`src/rtl/clkdiv_pkg.sv`:
```
// Shared definitions for the programmable reference-clock divider.
// State codes and the config validity rule live here.
package clkdiv_pkg;

    localparam int DEF_CNT_W = 8;

    localparam logic [1:0] ST_IDLE = 2'd0;
    localparam logic [1:0] ST_RUN  = 2'd1;
    localparam logic [1:0] ST_PEND = 2'd2;
    localparam logic [1:0] ST_STOP = 2'd3;

    // A ratio is usable only if both the high and the low phase are non-empty.
    function automatic logic cfg_ok(input logic [31:0] d, input logic [31:0] h);
        return (d >= 32'd2) && (h != 32'd0) && (h < d);
    endfunction

endpackage

```
`src/rtl/clkdiv_core.sv`:
```
// Period counter with registered divided clock and period strobe.
// The count restarts at zero whenever the block is (re)enabled.
module clkdiv_core #(
    parameter int CNT_W = 8
) (
    input  logic             clk,
    input  logic             rst,
    input  logic             en,
    input  logic [CNT_W-1:0] div,
    input  logic [CNT_W-1:0] high,
    output logic             wrap,
    output logic             div_clk_out,
    output logic             period_strobe
);

    logic             active_q, active_d;
    logic [CNT_W-1:0] cnt_q, cnt_d;
    logic             out_q, out_d;
    logic             stb_q, stb_d;

    assign wrap          = active_q && (cnt_q == div - CNT_W'(1));
    assign div_clk_out   = out_q;
    assign period_strobe = stb_q;

    always_comb begin
        cnt_d = '0;
        if (en && active_q && !wrap) cnt_d = cnt_q + CNT_W'(1);
        active_d = en;
        out_d    = en && (cnt_d < high);
        stb_d    = en && (cnt_d == '0);
    end

    always_ff @(posedge clk or posedge rst) begin
        if (rst) begin
            active_q <= 1'b0;
            cnt_q    <= '0;
            out_q    <= 1'b0;
            stb_q    <= 1'b0;
        end else begin
            active_q <= active_d;
            cnt_q    <= cnt_d;
            out_q    <= out_d;
            stb_q    <= stb_d;
        end
    end

endmodule

```
`src/rtl/clock_divider_sequencer.sv`:
```
// Run/stop sequencing and ratio handshake around the divider core.
// New ratios only reach the core on a period boundary or while idle.
module clock_divider_sequencer
    import clkdiv_pkg::*;
#(
    parameter int CNT_W        = DEF_CNT_W,
    parameter int DEFAULT_DIV  = 5,
    parameter int DEFAULT_HIGH = 2
) (
    input  logic             FiftyMHz_ref_clock,
    input  logic             reset,
    input  logic             run,
    input  logic             cfg_valid,
    output logic             cfg_ready,
    input  logic [CNT_W-1:0] cfg_div,
    input  logic [CNT_W-1:0] cfg_high,
    output logic             cfg_err,
    output logic             div_clk_out,
    output logic             period_strobe,
    output logic             running
);

    logic [1:0]       state_q, state_d;
    logic [CNT_W-1:0] div_q, div_d;
    logic [CNT_W-1:0] high_q, high_d;
    logic [CNT_W-1:0] pend_div_q, pend_div_d;
    logic [CNT_W-1:0] pend_high_q, pend_high_d;
    logic             pend_vld_q, pend_vld_d;
    logic             err_q, err_d;
    logic             wrap, en, idle, accept, load, apply;

    assign cfg_ready = (state_q != ST_PEND);
    assign running   = (state_q != ST_IDLE);
    assign cfg_err   = err_q;

    always_comb begin
        idle   = (state_q == ST_IDLE);
        accept = cfg_valid && cfg_ready;
        load   = accept && cfg_ok(32'(cfg_div), 32'(cfg_high));
        apply  = pend_vld_q && (wrap || idle);
        err_d  = accept && !load;

        div_d       = div_q;
        high_d      = high_q;
        pend_div_d  = pend_div_q;
        pend_high_d = pend_high_q;
        pend_vld_d  = pend_vld_q;

        if (apply) begin
            div_d      = pend_div_q;
            high_d     = pend_high_q;
            pend_vld_d = 1'b0;
        end
        // While counting, a new ratio must wait for the next wrap.
        if (load && idle) begin
            div_d  = cfg_div;
            high_d = cfg_high;
        end else if (load) begin
            pend_div_d  = cfg_div;
            pend_high_d = cfg_high;
            pend_vld_d  = 1'b1;
        end

        if (idle)
            state_d = run ? ST_RUN : ST_IDLE;
        else if (!run)
            state_d = wrap ? ST_IDLE : ST_STOP;
        else
            state_d = pend_vld_d ? ST_PEND : ST_RUN;

        en = (state_d != ST_IDLE);
    end

    always_ff @(posedge FiftyMHz_ref_clock or posedge reset) begin
        if (reset) begin
            state_q     <= ST_IDLE;
            div_q       <= CNT_W'(DEFAULT_DIV);
            high_q      <= CNT_W'(DEFAULT_HIGH);
            pend_div_q  <= '0;
            pend_high_q <= '0;
            pend_vld_q  <= 1'b0;
            err_q       <= 1'b0;
        end else begin
            state_q     <= state_d;
            div_q       <= div_d;
            high_q      <= high_d;
            pend_div_q  <= pend_div_d;
            pend_high_q <= pend_high_d;
            pend_vld_q  <= pend_vld_d;
            err_q       <= err_d;
        end
    end

    clkdiv_core #(
        .CNT_W(CNT_W)
    ) u_core (
        .clk          (FiftyMHz_ref_clock),
        .rst          (reset),
        .en           (en),
        .div          (div_q),
        .high         (high_q),
        .wrap         (wrap),
        .div_clk_out  (div_clk_out),
        .period_strobe(period_strobe)
    );

endmodule

```
`config.mk`:
```
export PLATFORM = asap7
export DESIGN_NAME = clock_divider_sequencer
export DESIGN_NICKNAME = d
export VERILOG_FILES = /design/src/rtl/clkdiv_pkg.sv /design/src/rtl/clkdiv_core.sv /design/src/rtl/clock_divider_sequencer.sv
export SDC_FILE = /design/constraint.sdc
export NUM_CORES = 1
export LEC_CHECK = 0
export ABC_AREA = 0
export BUFFER_PORTS_ARGS = -buffer_cell BUFx2_ASAP7_75t_R
export CAP_MARGIN = 40
export CELL_PAD_IN_SITES_DETAIL_PLACEMENT = 0
export CELL_PAD_IN_SITES_GLOBAL_PLACEMENT = 2
export CORE_ASPECT_RATIO = 0.9
export CORE_MARGIN = 2.5
export CORE_UTILIZATION = 30
export CORNER = BC
export CTS_CLUSTER_SIZE = 16
export DETAILED_ROUTE_END_ITERATION = 10
export PLACE_DENSITY_LB_ADDON = 0.1
export SLEW_MARGIN = 20
export SYNTH_ARGS = -nofsm -noshare
export SYNTH_HDL_FRONTEND = slang
export SYNTH_SLANG_ARGS = --single-unit
```
`constraint.sdc`:
```
# times in ps, capacitances in fF
create_clock -name FiftyMHz_ref_clock -period 347 [get_ports FiftyMHz_ref_clock]
set_clock_uncertainty 20 [all_clocks]
set_input_delay 0 -clock FiftyMHz_ref_clock [delete_from_list [all_inputs] [get_ports FiftyMHz_ref_clock]]
set_output_delay 0 -clock FiftyMHz_ref_clock [all_outputs]
set_load 2 [all_outputs]
```
`asap7_excerpts/config.mk`:
```
# Excerpt of asap7/config.mk
# The design's config.mk overrides what is set with ?=.
export DONT_USE_CELLS          = *x1p*_ASAP7* *xp*_ASAP7*
export DONT_USE_CELLS          += SDF* ICG*
export PLACE_DENSITY ?= 0.60
export MIN_ROUTING_LAYER       ?= M2
export MIN_CLK_ROUTING_LAYER   ?= M4
export MAX_ROUTING_LAYER       ?= M7
```
`asap7_excerpts/tech.lef`:
```
# Excerpt of asap7/lef/asap7_tech_1x_201209.lef
LAYER M2
  TYPE ROUTING ;
  DIRECTION HORIZONTAL ;
  WIDTH 0.018 ;
  PITCH 0.045 0.036 ;
END M2
LAYER M3
  TYPE ROUTING ;
  DIRECTION VERTICAL ;
  PITCH 0.036 ;
  WIDTH 0.018 ;
END M3
LAYER M4
  TYPE ROUTING ;
  DIRECTION HORIZONTAL ;
  PITCH 0.048 ;
  WIDTH 0.024 ;
END M4
LAYER M5
  TYPE ROUTING ;
  DIRECTION VERTICAL ;
  PITCH 0.048 ;
  WIDTH 0.024 ;
END M5
LAYER M6
  TYPE ROUTING ;
  DIRECTION HORIZONTAL ;
  PITCH 0.064 ;
  WIDTH 0.032 ;
END M6
LAYER M7
  TYPE ROUTING ;
  DIRECTION VERTICAL ;
  PITCH 0.064 ;
  WIDTH 0.032 ;
  TYPE ROUTING ;
  DIRECTION VERTICAL ;
END M7
# Excerpt of asap7/lef/asap7sc7p5t_28_R_1x_220121a.lef
SITE asap7sc7p5t
  CLASS CORE ;
  SIZE 0.054 BY 0.270 ;
END asap7sc7p5t
```
`asap7_excerpts/setRC.tcl`:
```
# Excerpt of asap7/setRC.tcl
# Resistance in kohm and capacitance in fF, per um of wire. Final timing uses extracted values instead.
set_layer_rc -layer M2 -resistance 4.62311E-02 -capacitance 1.84542E-01
set_layer_rc -layer M3 -resistance 3.63251E-02 -capacitance 1.53955E-01
set_layer_rc -layer M4 -resistance 2.03083E-02 -capacitance 1.89434E-01
set_layer_rc -layer M5 -resistance 1.93005E-02 -capacitance 1.71593E-01
set_layer_rc -layer M6 -resistance 1.18619E-02 -capacitance 1.76146E-01
set_layer_rc -layer M7 -resistance 1.25311E-02 -capacitance 1.47030E-01
set_wire_rc -signal -resistance 3.23151E-02 -capacitance 1.73323E-01
set_wire_rc -clock -resistance 5.13971E-02 -capacitance 1.44549E-01
```
`asap7_excerpts/cells.lib`:
```
/* Parts of the Liberty data used for synthesis and timing (excerpt, values as in the source). It
   holds, for a selection of cell families, the type with the most total area after synthesis (run
   1). It also covers part of the worst setup path after layout (run 1). Delay tables are given for
   some arcs of that path. Where several tables fit an arc's edges, the slowest sets its delay;
   tables that set no delay on this path are left out. All files have the units and conditions of
   the first. Everything else is left out. */
/* asap7/lib/NLDM/asap7sc7p5t_AO_RVT_FF_nldm_211120.lib.gz */
library (asap7sc7p5t_AO_RVT_FF_nldm_211120) {
  delay_model : table_lookup;
  capacitive_load_unit (1,ff);
  leakage_power_unit : "1pW";
  time_unit : "1ps";
  voltage_unit : "1V";
  nom_temperature : 0;
  nom_voltage : 0.77;
  operating_conditions (PVT_0P77V_0C) {
    process : 1;
    temperature : 0;
    voltage : 0.77;
  }
  cell (AOI21x1_ASAP7_75t_R) {
    area : 0.11664;
    leakage_power () {
      value : 80.7926;
    }
    pin (Y) {
      direction : output;
      function : "(!A1 * !B) + (!A2 * !B)";
      max_capacitance : 23.04;
    }
    pin (A1) {
      direction : input;
      capacitance : 1.23979;
    }
    pin (A2) {
      direction : input;
      capacitance : 1.08977;
    }
    pin (B) {
      direction : input;
      capacitance : 1.24162;
    }
  }
}
/* asap7/lib/NLDM/asap7sc7p5t_OA_RVT_FF_nldm_211120.lib.gz */
library (asap7sc7p5t_OA_RVT_FF_nldm_211120) {
  cell (OA21x2_ASAP7_75t_R) {
    area : 0.10206;
    leakage_power () {
      value : 118.393;
    }
    pin (Y) {
      direction : output;
      function : "(A1 * B) + (A2 * B)";
      max_capacitance : 92.16;
    }
    pin (A1) {
      direction : input;
      capacitance : 0.618357;
    }
    pin (A2) {
      direction : input;
      capacitance : 0.64849;
    }
    pin (B) {
      direction : input;
      capacitance : 0.636321;
    }
  }
}
/* asap7/lib/NLDM/asap7sc7p5t_SIMPLE_RVT_FF_nldm_211120.lib.gz */
library (asap7sc7p5t_SIMPLE_RVT_FF_nldm_250407) {
  lu_table_template (delay_template_7x7) {
    variable_1 : input_net_transition;
    variable_2 : total_output_net_capacitance;
  }
  cell (AND2x2_ASAP7_75t_R) {
    area : 0.08748;
    cell_leakage_power : 91.3895;
    leakage_power () {
      value : 91.3895;
    }
    pin (Y) {
      direction : output;
      function : "(A * B)";
      max_capacitance : 92.16;
      timing () {
        related_pin : "B";
        timing_sense : positive_unate;
        timing_type : combinational;
        cell_fall (delay_template_7x7) {
          index_1 ("5, 10, 20, 40, 80, 160, 320");
          index_2 ("1.44, 2.88, 5.76, 11.52, 23.04, 46.08, 92.16");
          values ( \
            "13.9294, 16.1726, 19.993, 26.9498, 40.448, 67.2566, 120.767", \
            "15.5715, 17.8149, 21.6388, 28.6146, 42.1023, 68.8939, 122.448", \
            "18.7696, 20.9977, 24.8384, 31.8057, 45.2973, 72.1149, 125.675", \
            "23.5796, 25.9486, 29.8863, 36.932, 50.426, 77.243, 130.764", \
            "30.38, 32.9329, 37.0757, 44.2087, 57.7727, 84.57, 138.107", \
            "40.1348, 43.0062, 47.404, 54.7516, 68.3536, 95.1079, 148.678", \
            "54.5025, 57.6843, 62.6229, 70.5026, 84.3015, 110.899, 164.382" \
          );
        }
      }
    }
    pin (A) {
      direction : input;
      capacitance : 0.565527;
    }
    pin (B) {
      direction : input;
      capacitance : 0.577011;
    }
  }
  cell (XNOR2x2_ASAP7_75t_R) {
    area : 0.16038;
    pin (Y) {
      direction : output;
      function : "(A * B) + (!A * !B)";
      max_capacitance : 92.16;
      timing () {
        related_pin : "B";
        timing_sense : negative_unate;
        timing_type : combinational;
        when : "!A";
        cell_fall (delay_template_7x7) {
          index_1 ("5, 10, 20, 40, 80, 160, 320");
          index_2 ("1.44, 2.88, 5.76, 11.52, 23.04, 46.08, 92.16");
          values ( \
            "24.56, 27.1547, 31.4057, 38.8004, 52.5193, 79.3931, 132.907", \
            "25.7601, 28.3497, 32.6001, 39.9901, 53.7281, 80.5736, 134.113", \
            "27.6704, 30.2613, 34.5213, 41.9206, 55.6373, 82.525, 136.033", \
            "30.3133, 32.8804, 37.1038, 44.4967, 58.2212, 85.0833, 138.608", \
            "34.0129, 36.5606, 40.8017, 48.1692, 61.8567, 88.7215, 142.259", \
            "38.8308, 41.4018, 45.6585, 53.0398, 66.7461, 93.5975, 147.034", \
            "44.7823, 47.3656, 51.6344, 59.0338, 72.7726, 99.6366, 153.142" \
          );
        }
      }
    }
    pin (A) {
      direction : input;
      capacitance : 1.08224;
    }
    pin (B) {
      direction : input;
      capacitance : 1.01434;
    }
  }
}
/* asap7/lib/NLDM/asap7sc7p5t_SEQ_RVT_FF_nldm_220123.lib */
library (asap7sc7p5t_SEQ_RVT_FF_nldm_220123) {
  cell (DFFASRHQNx1_ASAP7_75t_R) {
    area : 0.37908;
    leakage_power () {
      value : 190.671;
    }
    pin (QN) {
      direction : output;
      function : "IQN";
      max_capacitance : 46.08;
    }
    pin (CLK) {
      direction : input;
      capacitance : 0.503152;
    }
    pin (D) {
      direction : input;
      capacitance : 0.623429;
    }
    pin (RESETN) {
      direction : input;
      capacitance : 0.802909;
    }
    pin (SETN) {
      direction : input;
      capacitance : 1.16446;
    }
    ff (IQN,IQNN) {
      clear : "!SETN";
      clocked_on : "CLK";
      next_state : "!D";
      preset : "!RESETN";
    }
  }
}
```
## Cells and area after synthesis (run 1), for the excerpt's cell types

Instances and area:

| library cell | number | area (µm²) |
|---|---|---|
| DFFASRHQNx1 | 47 | 17.817 |
| OA21x2 | 48 | 4.899 |
| AOI21x1 | 28 | 3.266 |
| AND2x2 | 22 | 1.925 |
| XNOR2x2 | 9 | 1.443 |
| types not in the excerpt (31) | 163 | 14.886 |
| all cells | 317 | 44.236 |

## Worst setup path after layout (run 1), arc by arc

With extracted wires. A load is pins plus wire; the timer also models wire resistance, so a delay can differ from the table's value at that load.

- Kind: register to register
- Clock arrival at the launching flip-flop: 45.3 ps

Arc by arc:

| library cell | arc | edge in and out | wire delay to the input (ps) | slew at the input (ps) | load capacitance (fF) | arc delay (ps) |
|---|---|---|---|---|---|---|
| DFFASRHQNx1 | CLK->QN | rise->rise | 0.0 | 23.0 | 5.43 | 59.4 |
| AND4x2 | C->Y | rise->rise | 0.3 | 43.2 | 5.23 | 38.5 |
| AND2x2 | B->Y | rise->rise | 0.9 | 25.1 | 1.07 | 18.9 |
| XNOR2x2 | B->Y | rise->fall | 0.1 | 7.7 | 1.07 | 24.5 |
| AND5x2 | E->Y | fall->fall | 0.1 | 7.5 | 10.99 | 33.2 |
| OA21x2 | A2->Y | fall->fall | 2.1 | 34.3 | 20.04 | 47.1 |
| AND2x2 | B->Y | fall->fall | 3.7 | 59.2 | 1.43 | 26.8 |
| AOI21x1 | B->Y | fall->rise | 0.1 | 8.9 | 0.72 | 8.7 |
| OA21x2 | A2->Y | rise->rise | 0.1 | 18.0 | 0.75 | 17.6 |

- Arrival: 327.4 ps
- Data required time: 359.9 ps
- Slack: 32.5 ps

==> run summary, run 1 <==
Remaining Overflow, GRT - 0
Achievable Freq - 3180 MHz
Slew margin rel. - 71.30%
Number of max-cap violations - 0
Final Cycle Share - 90.63%
Synth Instances - 317
Top-level port count - 25
Pwr dens - 7133 mW/mm^2
Sum of negative setup slack - 0 ps
Final Hold Fails - 0
Register area - 17.82 sq um
Hold WC Path Type - in -> reg
Via density - 6.099
Sequential share of the synthesized area - 40.28%
Fillers - 766
Worst-path cell chain - AND4x2, AND2x2, XNOR2x2, AND5x2, OA21x2, AND2x2, AOI21x1, OA21x2
Distinct cells, synth - 36
Hpwl dp - 809.6 microns
Die Span Y - 16.52 microns
Share of Yosys cell area claimed by the top area cell type - 40.28%
I/O Buffers - 24
Total GRT Usage - 4.779%
DR WL M3 - 543 microns
Num CTS Buffers - 5
Crit path buf inv count - 0
Top-count cell post-synth - OA21x2
DRC viols - 0
Syn. warnings - 1
Post-CTS setup buffer count - 0
Slew Viols, Final - 0
Synth area leaders - DFFASRHQNx1 40%, OA21x2 11%, AOI21x1 7.4%, AND2x2 4.4%, OR3x1 4.4%
CTS resizes - 0
Largest net degree at the start of global routing - 35
Routed WL per cell - 2.003 microns
Layout cell share with drive strength beyond 1 - 50.10%
Final Power - 415.0 uW
Post-synth top cells - 48 x OA21x2, 47 x DFFASRHQNx1, 39 x INVx1, 28 x AOI21x1
Pre-antenna DRT Iters - 3
Syn avg cell area - 0.1395 sq um
Die width - 17.80 microns
Row Count - 41
Reg clk slew, reported paths - 23 ps
CTS tree - built
Post-CTS Hold Buffers - 101
Required @ worst endpoint - 360 ps
Worst skew pair latency - 46 ps
RSZ-0062 raised after global routing - no
Slowest CP cell - DFFASRHQNx1
Final min period - 314.5 ps
Endpoints failing setup - 0
Vias in the first global route - 3,315
Post-synth top flop - DFFASRHQNx1
Antenna-violating nets left - 0
Critical path endpoint category - flip-flop
Outcome - complete, no violations
RePlAce Congestion - 0.5354
Leakage - 32.80 nW
DRT Wirelength - 1148 microns
Core box area - 141.1 sq um
DP Cell Count - 463
Starting Density - 31.36%
Buffers from clock root to sink, at most - 2
Crit path max fanout - 22
CTS sink cnt - 47
Worst vdd ir - 2.266 mV
CTS Root Cell - BUFx4
Htree depth - 2
Vias - 3,495
Wire length on M2 - 519 microns
Worst slew pin tran - 91.85 ps
First-pass GRT wire length - 1766 microns
Post-Layout Cell Count - 573
Critical path's largest stage delay - 59 ps
# nets final - 510
Netlist Area Pre-Place - 44.24 sq um
Kind of critical path - reg -> reg
#FFs+latches synth - 47
Multi-input gate area - 23.52 sq um
Largest delay share family, worst path - simple AND/OR/NAND/NOR gates
CP arrival - 327 ps
Die area - 294.0 sq um
Area delta synth->final - 31.51%
Initial DRC count - 93
CP startpoint kind - flip-flop
Cell type with the largest total area after synthesis - DFFASRHQNx1
ANT cells - 0
Asr flop ratio synth - 100.0%
Routed wl M4 - 64 microns
routing by layer:
layer  part of all wire (%)  GRT usage [%]
M6                        0              0
M2                       45          10.87
M7                        0              0
M3                       47          9.494
M4                      5.6          1.617
M5                      1.8          1.198
power breakdown:
group          switching, mW  total (mW)  internal [mW]
Combinational         0.0495       0.113         0.0636
Clock                 0.0764       0.116         0.0399
Sequential            0.0120       0.186          0.173
Total                  0.138       0.415          0.277
cell usage in the layout (no fill, tap or decap), types with 14 or more instances in the layout:
cell / count
TIEHIx1: 47
OA21x2: 48
BUFx2: 126
AND2x2: 22
AOI21x1: 28
DFFASRHQNx1: 47
NAND2x1: 14
INVx1: 39
OR3x1: 22
metrics by stage:
| step | hold WS (ps) | setup WS, ps | util [%] | cell area (sq um) |
|---|---|---|---|---|
| after floorplan | -24.76 | 54.11 | - | 46.25 |
| after global placement | -6.578 | 39.24 | 35.44 | 49.99 |
| after detailed placement | -6.396 | 38.18 | 35.44 | 49.99 |
| after CTS | -8.500 | 33.90 | 41.18 | 58.10 |
| after global routing | 1.779 | 25.88 | 41.24 | 58.17 |
| final | 1.879 | 32.52 | 41.24 | 58.17 |
cell families (layout without fill, tap and decap cells):
group | Yosys count | after routing | synth area share (%)
other | 1 | 47 | 0.09888
AOI/OAI and AO/OA | 104 | 104 | 26.60
adders and majority gates | 2 | 2 | 0.5933
buffers and inverters | 54 | 182 | 6.460
xor gates and xnor gates | 15 | 15 | 5.438
and+or+nand+nor | 94 | 94 | 20.53
DFF | 47 | 47 | 40.28
area by class of cell:
type / count / area share (%)
clock buffers: 5 / 0.8772
repair buffers: 134 / 16.99
multi-input cells: 215 / 40.43
tie cells: 47 / 3.534
inverters: 40 / 3.033
flip-flops and latches: 47 / 30.63
well taps: 82 / 4.110
clock inverters: 3 / 0.4010
final timing paths:
path,start,end,slack [ps],depth (start not counted)
max reg2reg,div_q[1],div_q[3],33,8
max in group asynchronous,reset,div_q[0],246,7
min,cfg_high[3],high_q[3],2,6
max,div_q[1],div_q[3],33,8
min in group asynchronous,reset,pend_high_q[7],10,7
min reg2reg,pend_vld_q,pend_vld_q,26,1
worst reg2reg max path, stage delays in order (launching register included):
cell	delay, ps
DFFASRHQNx1	59
AND4x2	39
AND2x2	20
XNOR2x2	25
AND5x2	33
OA21x2	49
AND2x2	30
AOI21x1	9
OA21x2	18
flip-flops by register name, indices dropped and copies added, names as in the netlist:
signal,cells
u_core.period_strobe,1
div_q,8
state_q,2
cfg_err,1
high_q,8
pend_vld_q,1
pend_high_q,8
u_core.div_clk_out,1
pend_div_q,8
u_core.cnt_q,8
u_core.active_q,1
Power figures use the tool's default switching activity.
==> run 2: changes to the inputs <==
--- a/config.mk
+++ b/config.mk
@@ -8,15 +8,12 @@
 export ABC_AREA = 0
 export BUFFER_PORTS_ARGS = -buffer_cell BUFx2_ASAP7_75t_R
 export CAP_MARGIN = 40
-export CELL_PAD_IN_SITES_DETAIL_PLACEMENT = 0
-export CELL_PAD_IN_SITES_GLOBAL_PLACEMENT = 2
 export CORE_ASPECT_RATIO = 0.9
-export CORE_MARGIN = 2.5
 export CORE_UTILIZATION = 30
 export CORNER = BC
 export CTS_CLUSTER_SIZE = 16
 export DETAILED_ROUTE_END_ITERATION = 10
-export PLACE_DENSITY_LB_ADDON = 0.1
+export SETUP_SLACK_MARGIN = 20.0
 export SLEW_MARGIN = 20
 export SYNTH_ARGS = -nofsm -noshare
 export SYNTH_HDL_FRONTEND = slang
==> run 2 against run 1 <==
Compared with the run above:
- routed wire length decreased by 13%
- largest cell class unchanged
- largest power group unchanged
- sequential share of layout area up 0.22 points
- maximum frequency shrank 0.93%
==> run summary, run 2 (synthesis gave the netlist of run 1 again) <==
Wire length on M2 - 403 microns (-22%)
Initial DRC count - 36 (-61%)
Antenna-violating nets left - 0 (unchanged)
Max Used Layer - M5
Top-level port count - 25 (unchanged)
CP startpoint kind - flip-flop
Final Cycle Share - 91.48% (+0.85 points)
Most frequent cells in the layout - 120 x BUFx2, 48 x OA21x2, 47 x DFFASRHQNx1, 47 x TIEHIx1, 39 x INVx1
Routed wl M4 - 76 microns (+19%)
Final min period - 317.4 ps (+2.957 ps)
Crit path buf inv count - 0 (unchanged)
CP arrival - 338 ps (+10 ps)
Pwr dens - 7200 mW/mm^2 (+0.94%)
Sw Ratio - 31.35% (-1.9 points)
CTS sink cnt - 47 (unchanged)
P_sw - 130.3 uW (-5.5%)
Critical path's largest stage delay - 59 ps (about the same)
Die width - 14.80 microns (-17%)
Via density - 6.291 (+3.1%)
I/O Buffers - 24 (unchanged)
Hpwl dp - 697.1 microns (-14%)
CTS Root Cell - BUFx4
Worst slew pin tran - 87.19 ps (-4.665 ps)
Slew margin rel. - 72.75% (+1.5 points)
DRC viols - 0 (unchanged)
Fillers - 736 (-3.9%)
Leakage - 32.50 nW (-0.92%)
Core box area - 144.5 sq um (+2.4%)
Remaining Overflow, GRT - 0 (unchanged)
Kind of critical path - reg -> reg
Slowest CP cell - DFFASRHQNx1
Die area - 200.1 sq um (-32%)
Required @ worst endpoint - 367 ps (+7 ps)
Number of max-cap violations - 0 (unchanged)
Hold WS - 0.8762 ps (-1.003 ps)
CTS tree - built
Die Span Y - 13.52 microns (-18%)
Worst vdd ir - 1.877 mV (-17%)
Row Count - 42 (+2.4%)
Routed WL per cell - 1.753 microns (-12%)
Layout cell share with drive strength beyond 1 - 49.28% (-0.83 points)
DRT Wirelength - 994 microns (-13%)
Worst-path cell chain - AND4x2, AND5x1, OR4x1, AND5x2, OA21x2, AND2x2, AOI21x1, OA21x2
Reg clk slew, reported paths - 22 ps (about the same)
Total GRT Usage - 6.379% (+1.6 points)
RePlAce Congestion - 0.5317 (-0.69%)
Sum of negative setup slack - 0 ps (unchanged)
Achievable Freq - 3150 MHz (-0.93%)
Htree depth - 2 (unchanged)
Worst skew pair latency - 44 ps (-2 ps)
Sequential power share - 44.7% (about the same)
Post-CTS setup buffer count - 0 (unchanged)
Crit path max fanout - 22 (unchanged)
Vias in the first global route - 3,293 (-0.66%)
Critical path endpoint category - flip-flop
Most common cell after layout, fill and taps aside - BUFx2
Final Hold Fails - 0 (unchanged)
Buffers from clock root to sink, at most - 2 (unchanged)
Slew Viols, Final - 0 (unchanged)
Pint - 285.4 uW (+3.1%)
RSZ-0062 raised after global routing - no
# nets final - 503 (-1.4%)
Endpoints failing setup - 0 (unchanged)
Clock share of power - 28.9% (+0.9 points)
CP most frequent cell - OA21x2
DR WL M3 - 499 microns (-8.1%)
Largest delay share family, worst path - simple AND/OR/NAND/NOR gates
Pre-antenna DRT Iters - 4 (+1)
Area delta synth->final - 30.55%
Num CTS Buffers - 5 (unchanged)
Largest net degree at the start of global routing - 32 (-8.6%)
Vias - 3,567 (+2.1%)
Starting Density - 30.61% (-0.75 points)
Hold WC Path Type - in -> async
First-pass GRT wire length - 1614 microns (-8.6%)
Logic gate share of total power - 26.5% (-0.8 points)
Outcome - complete, no violations
ANT cells - 0 (unchanged)
run 2: final timing paths:
| kind | start | end | slack, ps | cells past startpoint |
|---|---|---|---|---|
| setup reg to reg | div_q[1] | div_q[4] | 30 | 8 |
| max in group asynchronous | reset | pend_div_q[5] | 246 | 8 |
| hold reg to reg | pend_vld_q | pend_vld_q | 25 | 1 |
| min in group FiftyMHz_ref_clock | run | state_q[0] | 2 | 7 |
| hold / removal | reset | div_q[0] | 0.9 | 7 |
| setup / recovery | div_q[1] | div_q[4] | 30 | 8 |
run 2: worst min-delay path, delay by kind of cell:
kind / cells / cell delay [ps]
buffers and inverters: 7 / 86
run 2: what timing repair did:
item,4_1_cts,5_1_grt
hold buffers,96,0
endpoints found under the hold margin,62,0
gates resized for setup,0,0
run 2: layer usage:
layer	global-route usage, %	vias to the layer above
M1	-	1363
M2	15.03	2007
M3	13.18	176
M4	1.515	21
M5	1.215	0
M6	0	0
M7	0	-
run 2: layout make-up:
type	count	area [sq um]	share of cell area, %
clock buffers	6	0.6853	1.187
clock inverters	1	0.1021	0.1767
inverters	40	1.764	3.055
multi-input cells	215	23.52	40.72
flip-flops and latches	47	17.82	30.85
well taps	84	2.449	4.241
tie cells	47	2.056	3.560
repair buffers	127	9.360	16.21
run 2: stage by stage:
stage | power (mW) | cells | util (%) | cell area, sq um | setup slack, ps
after global routing | 0.4292 | 567 | 39.96 | 57.75 | 24.59
after detailed placement | 0.2626 | 464 | 34.57 | 49.97 | 39.28
final | 0.4158 | 567 | 39.96 | 57.75 | 29.56
after global placement | 0.2623 | 464 | 34.57 | 49.97 | 41.07
after floorplan | 0.2472 | 363 | - | 46.25 | 54.11
after CTS | 0.4161 | 567 | 39.96 | 57.75 | 35.10
run 2: power groups by stage:
stage,Combinational [mW],Clock (mW),Sequential [mW]
floorplan,0.0590,0,0.188
global placement,0.0720,0,0.190
detailed placement,0.0722,0,0.190
CTS,0.109,0.122,0.186
global route,0.115,0.127,0.187
finish,0.110,0.120,0.186
==> run 3: changes to the inputs <==
==> constraint.sdc (replaced) <==
# times in ps, capacitances in fF
create_clock -name FiftyMHz_ref_clock -period 347 [get_ports FiftyMHz_ref_clock]
set_clock_uncertainty 20 [all_clocks]
set_input_delay 17.35 -clock FiftyMHz_ref_clock [delete_from_list [all_inputs] [get_ports FiftyMHz_ref_clock]]
set_output_delay 17.35 -clock FiftyMHz_ref_clock [all_outputs]
set_load 2 [all_outputs]
==> run 3 against run 2 <==
Compared with the run above:
- critical endpoint unchanged
- sequential share of layout area grew 1.6 points
- global-route usage shrank 0.21 points
- worst hold slack better by 1.6 ps
- via count down 5.2%
- routed wire length decreased by 4.3%
- critical path depth is the same
==> run summary, run 3 (synthesis gave the netlist of run 1 again) <==
Outcome - complete, no violations
Final core utilization - 38.04% (-1.9 points)
Worst skew pair latency - 44 ps (about the same)
RSZ-0062 raised after global routing - no
Antenna-violating nets left - 0 (unchanged)
Via density - 6.389 (+1.6%)
Top-level port count - 25 (unchanged)
Final min period - 313.0 ps (-4.480 ps)
Dpl ws - 39.28 ps (unchanged)
Buffers from clock root to sink, at most - 2 (unchanged)
Hpwl dp - 697.1 microns (unchanged)
Remaining Overflow, GRT - 0 (unchanged)
RR Startpoint - div_q[1]
Total GRT Usage - 6.173% (-0.21 points)
Reg clk slew, reported paths - 22 ps (about the same)
Critical path endpoint category - flip-flop
Largest net degree at the start of global routing - 32 (unchanged)
Slew margin rel. - 57.63% (-15 points)
ANT cells - 0 (unchanged)
DRC viols - 0 (unchanged)
Crit path max fanout - 22 (unchanged)
Htree depth - 2 (unchanged)
Hold Path Stages - 6
Number of max-cap violations - 0 (unchanged)
Critical R2R Capture - div_q[4]
Endpoints failing setup - 0 (unchanged)
Most common cell after layout, fill and taps aside - BUFx2
WHS Endpoint - pend_high_q[1]
Achievable Freq - 3195 MHz (+1.4%)
# nets final - 465 (-7.6%)
Leakage - 30.65 nW (-5.7%)
CP startpoint kind - flip-flop
Pwr dens - 7159 mW/mm^2 (-0.57%)
Fillers - 737 (+0.14%)
Initial DRC count - 29 (-19%)
Hold WC Path Type - in -> reg
Die width - 14.80 microns (unchanged)
Most frequent cells in the layout - 82 x BUFx2, 48 x OA21x2, 47 x DFFASRHQNx1, 47 x TIEHIx1, 39 x INVx1
Starting Density - 30.61% (unchanged)
CTS tree - built
Required @ worst endpoint - 367 ps (about the same)
Worst vdd ir - 1.892 mV (+0.83%)
Area delta synth->final - 24.29%
Final Cycle Share - 90.19% (-1.3 points)
RePlAce Congestion - 0.5317 (unchanged)
Layout cell share with drive strength beyond 1 - 44.94% (-4.3 points)
Die Span Y - 13.52 microns (unchanged)
DRT Wirelength - 951 microns (-4.3%)
Hold WS - 2.427 ps (+1.550 ps)
Vias - 3,380 (-5.2%)
Core box area - 144.5 sq um (unchanged)
First-pass GRT wire length - 1562 microns (-3.2%)
Multi-input gate area - 23.52 sq um (unchanged)
CTS Root Cell - BUFx4
CP arrival - 333 ps (-4 ps)
I/O Buffers - 24 (unchanged)
Worst R2R Setup Slack - 34 ps (+4 ps)
Sum of negative setup slack - 0 ps (unchanged)
Worst Min Path Start - cfg_high[1]
Worst slew pin tran - 135.6 ps (+48.39 ps)
Vias in the first global route - 3,105 (-5.7%)
CTS sink cnt - 47 (unchanged)
Final Hold Fails - 0 (unchanged)
CTS resizes - 0 (unchanged)
Routed WL per cell - 1.798 microns (+2.5%)
Worst Slack Setup Final - 34.04 ps (+4.480 ps)
Kind of critical path - reg -> reg
Row Count - 42 (unchanged)
Num CTS Buffers - 5 (unchanged)
Pre-antenna DRT Iters - 4 (unchanged)
Reg2Reg Depth - 8 (unchanged)
Die area - 200.1 sq um (unchanged)
Register area - 17.82 sq um (unchanged)
Slew Viols, Final - 0 (unchanged)
==> run 3: cell count changes in the layout (fill, tap and decap cells not counted), sizes merged <==
cell,before,now
BUF,133,95
==> run 3: how the worst max path moves through the flow <==
stage | from | to | slack [ps]
after floorplan | div_q[1] | u_core.div_clk_out | 54
after global placement | div_q[1] | div_q[1] | 41
after detailed placement | div_q[1] | div_q[4] | 39
after CTS | div_q[1] | div_q[4] | 35
after global routing | div_q[1] | high_q[0] | 25
final | div_q[1] | div_q[4] | 34
==> run 3: worst max-delay path, cell delays in order (launching register included) <==
cell         delay [ps]
DFFASRHQNx1          58
AND4x2               38
AND5x1               31
OR4x1                15
AND5x2               41
OA21x2               47
AND2x2               25
AOI21x1               7
OA21x2               20
==> run 3: what timing repair did <==
item / in CTS / in global routing
setup buffers: 0 / 0
hold buffers: 58 / 0
endpoints found under the hold margin: 52 / 0
==> run 3: final cells by class <==
cell class / count / share of cell area, %
clock inverter: 1 / 0.1856
multi-input combinational: 215 / 42.77
tap: 84 / 4.455
inverter: 40 / 3.209
tie: 47 / 3.739
clock buffer: 6 / 1.246
sequential: 47 / 32.41
timing repair buffer: 89 / 11.99
==> run 3: report_power, final <==
| group | internal, mW | switching [mW] |
|---|---|---|
| logic | 0.0451 | 0.0428 |
| clock network | 0.0502 | 0.0701 |
| registers | 0.174 | 0.0119 |
==> run 3: layer usage <==
metal / part of all wire (%) / routed length (microns) / global-route usage [%]
M7: 0 / 0 / 0
M5: 1.2 / 11 / 1.090
M3: 50 / 471 / 12.50
M4: 7.7 / 73 / 1.515
M2: 41 / 394 / 14.89
M6: 0 / 0 / 0
==> run 3: metrics by stage <==
| step | cells | cell area [sq um] | power, mW |
|---|---|---|---|
| 2_1_floorplan | 363 | 46.25 | 0.2472 |
| 3_3_place_gp | 464 | 49.97 | 0.2623 |
| 3_5_place_dp | 464 | 49.97 | 0.2626 |
| 4_1_cts | 529 | 54.98 | 0.3949 |
| 5_1_grt | 529 | 54.98 | 0.4063 |
| 6_report | 529 | 54.98 | 0.3936 |
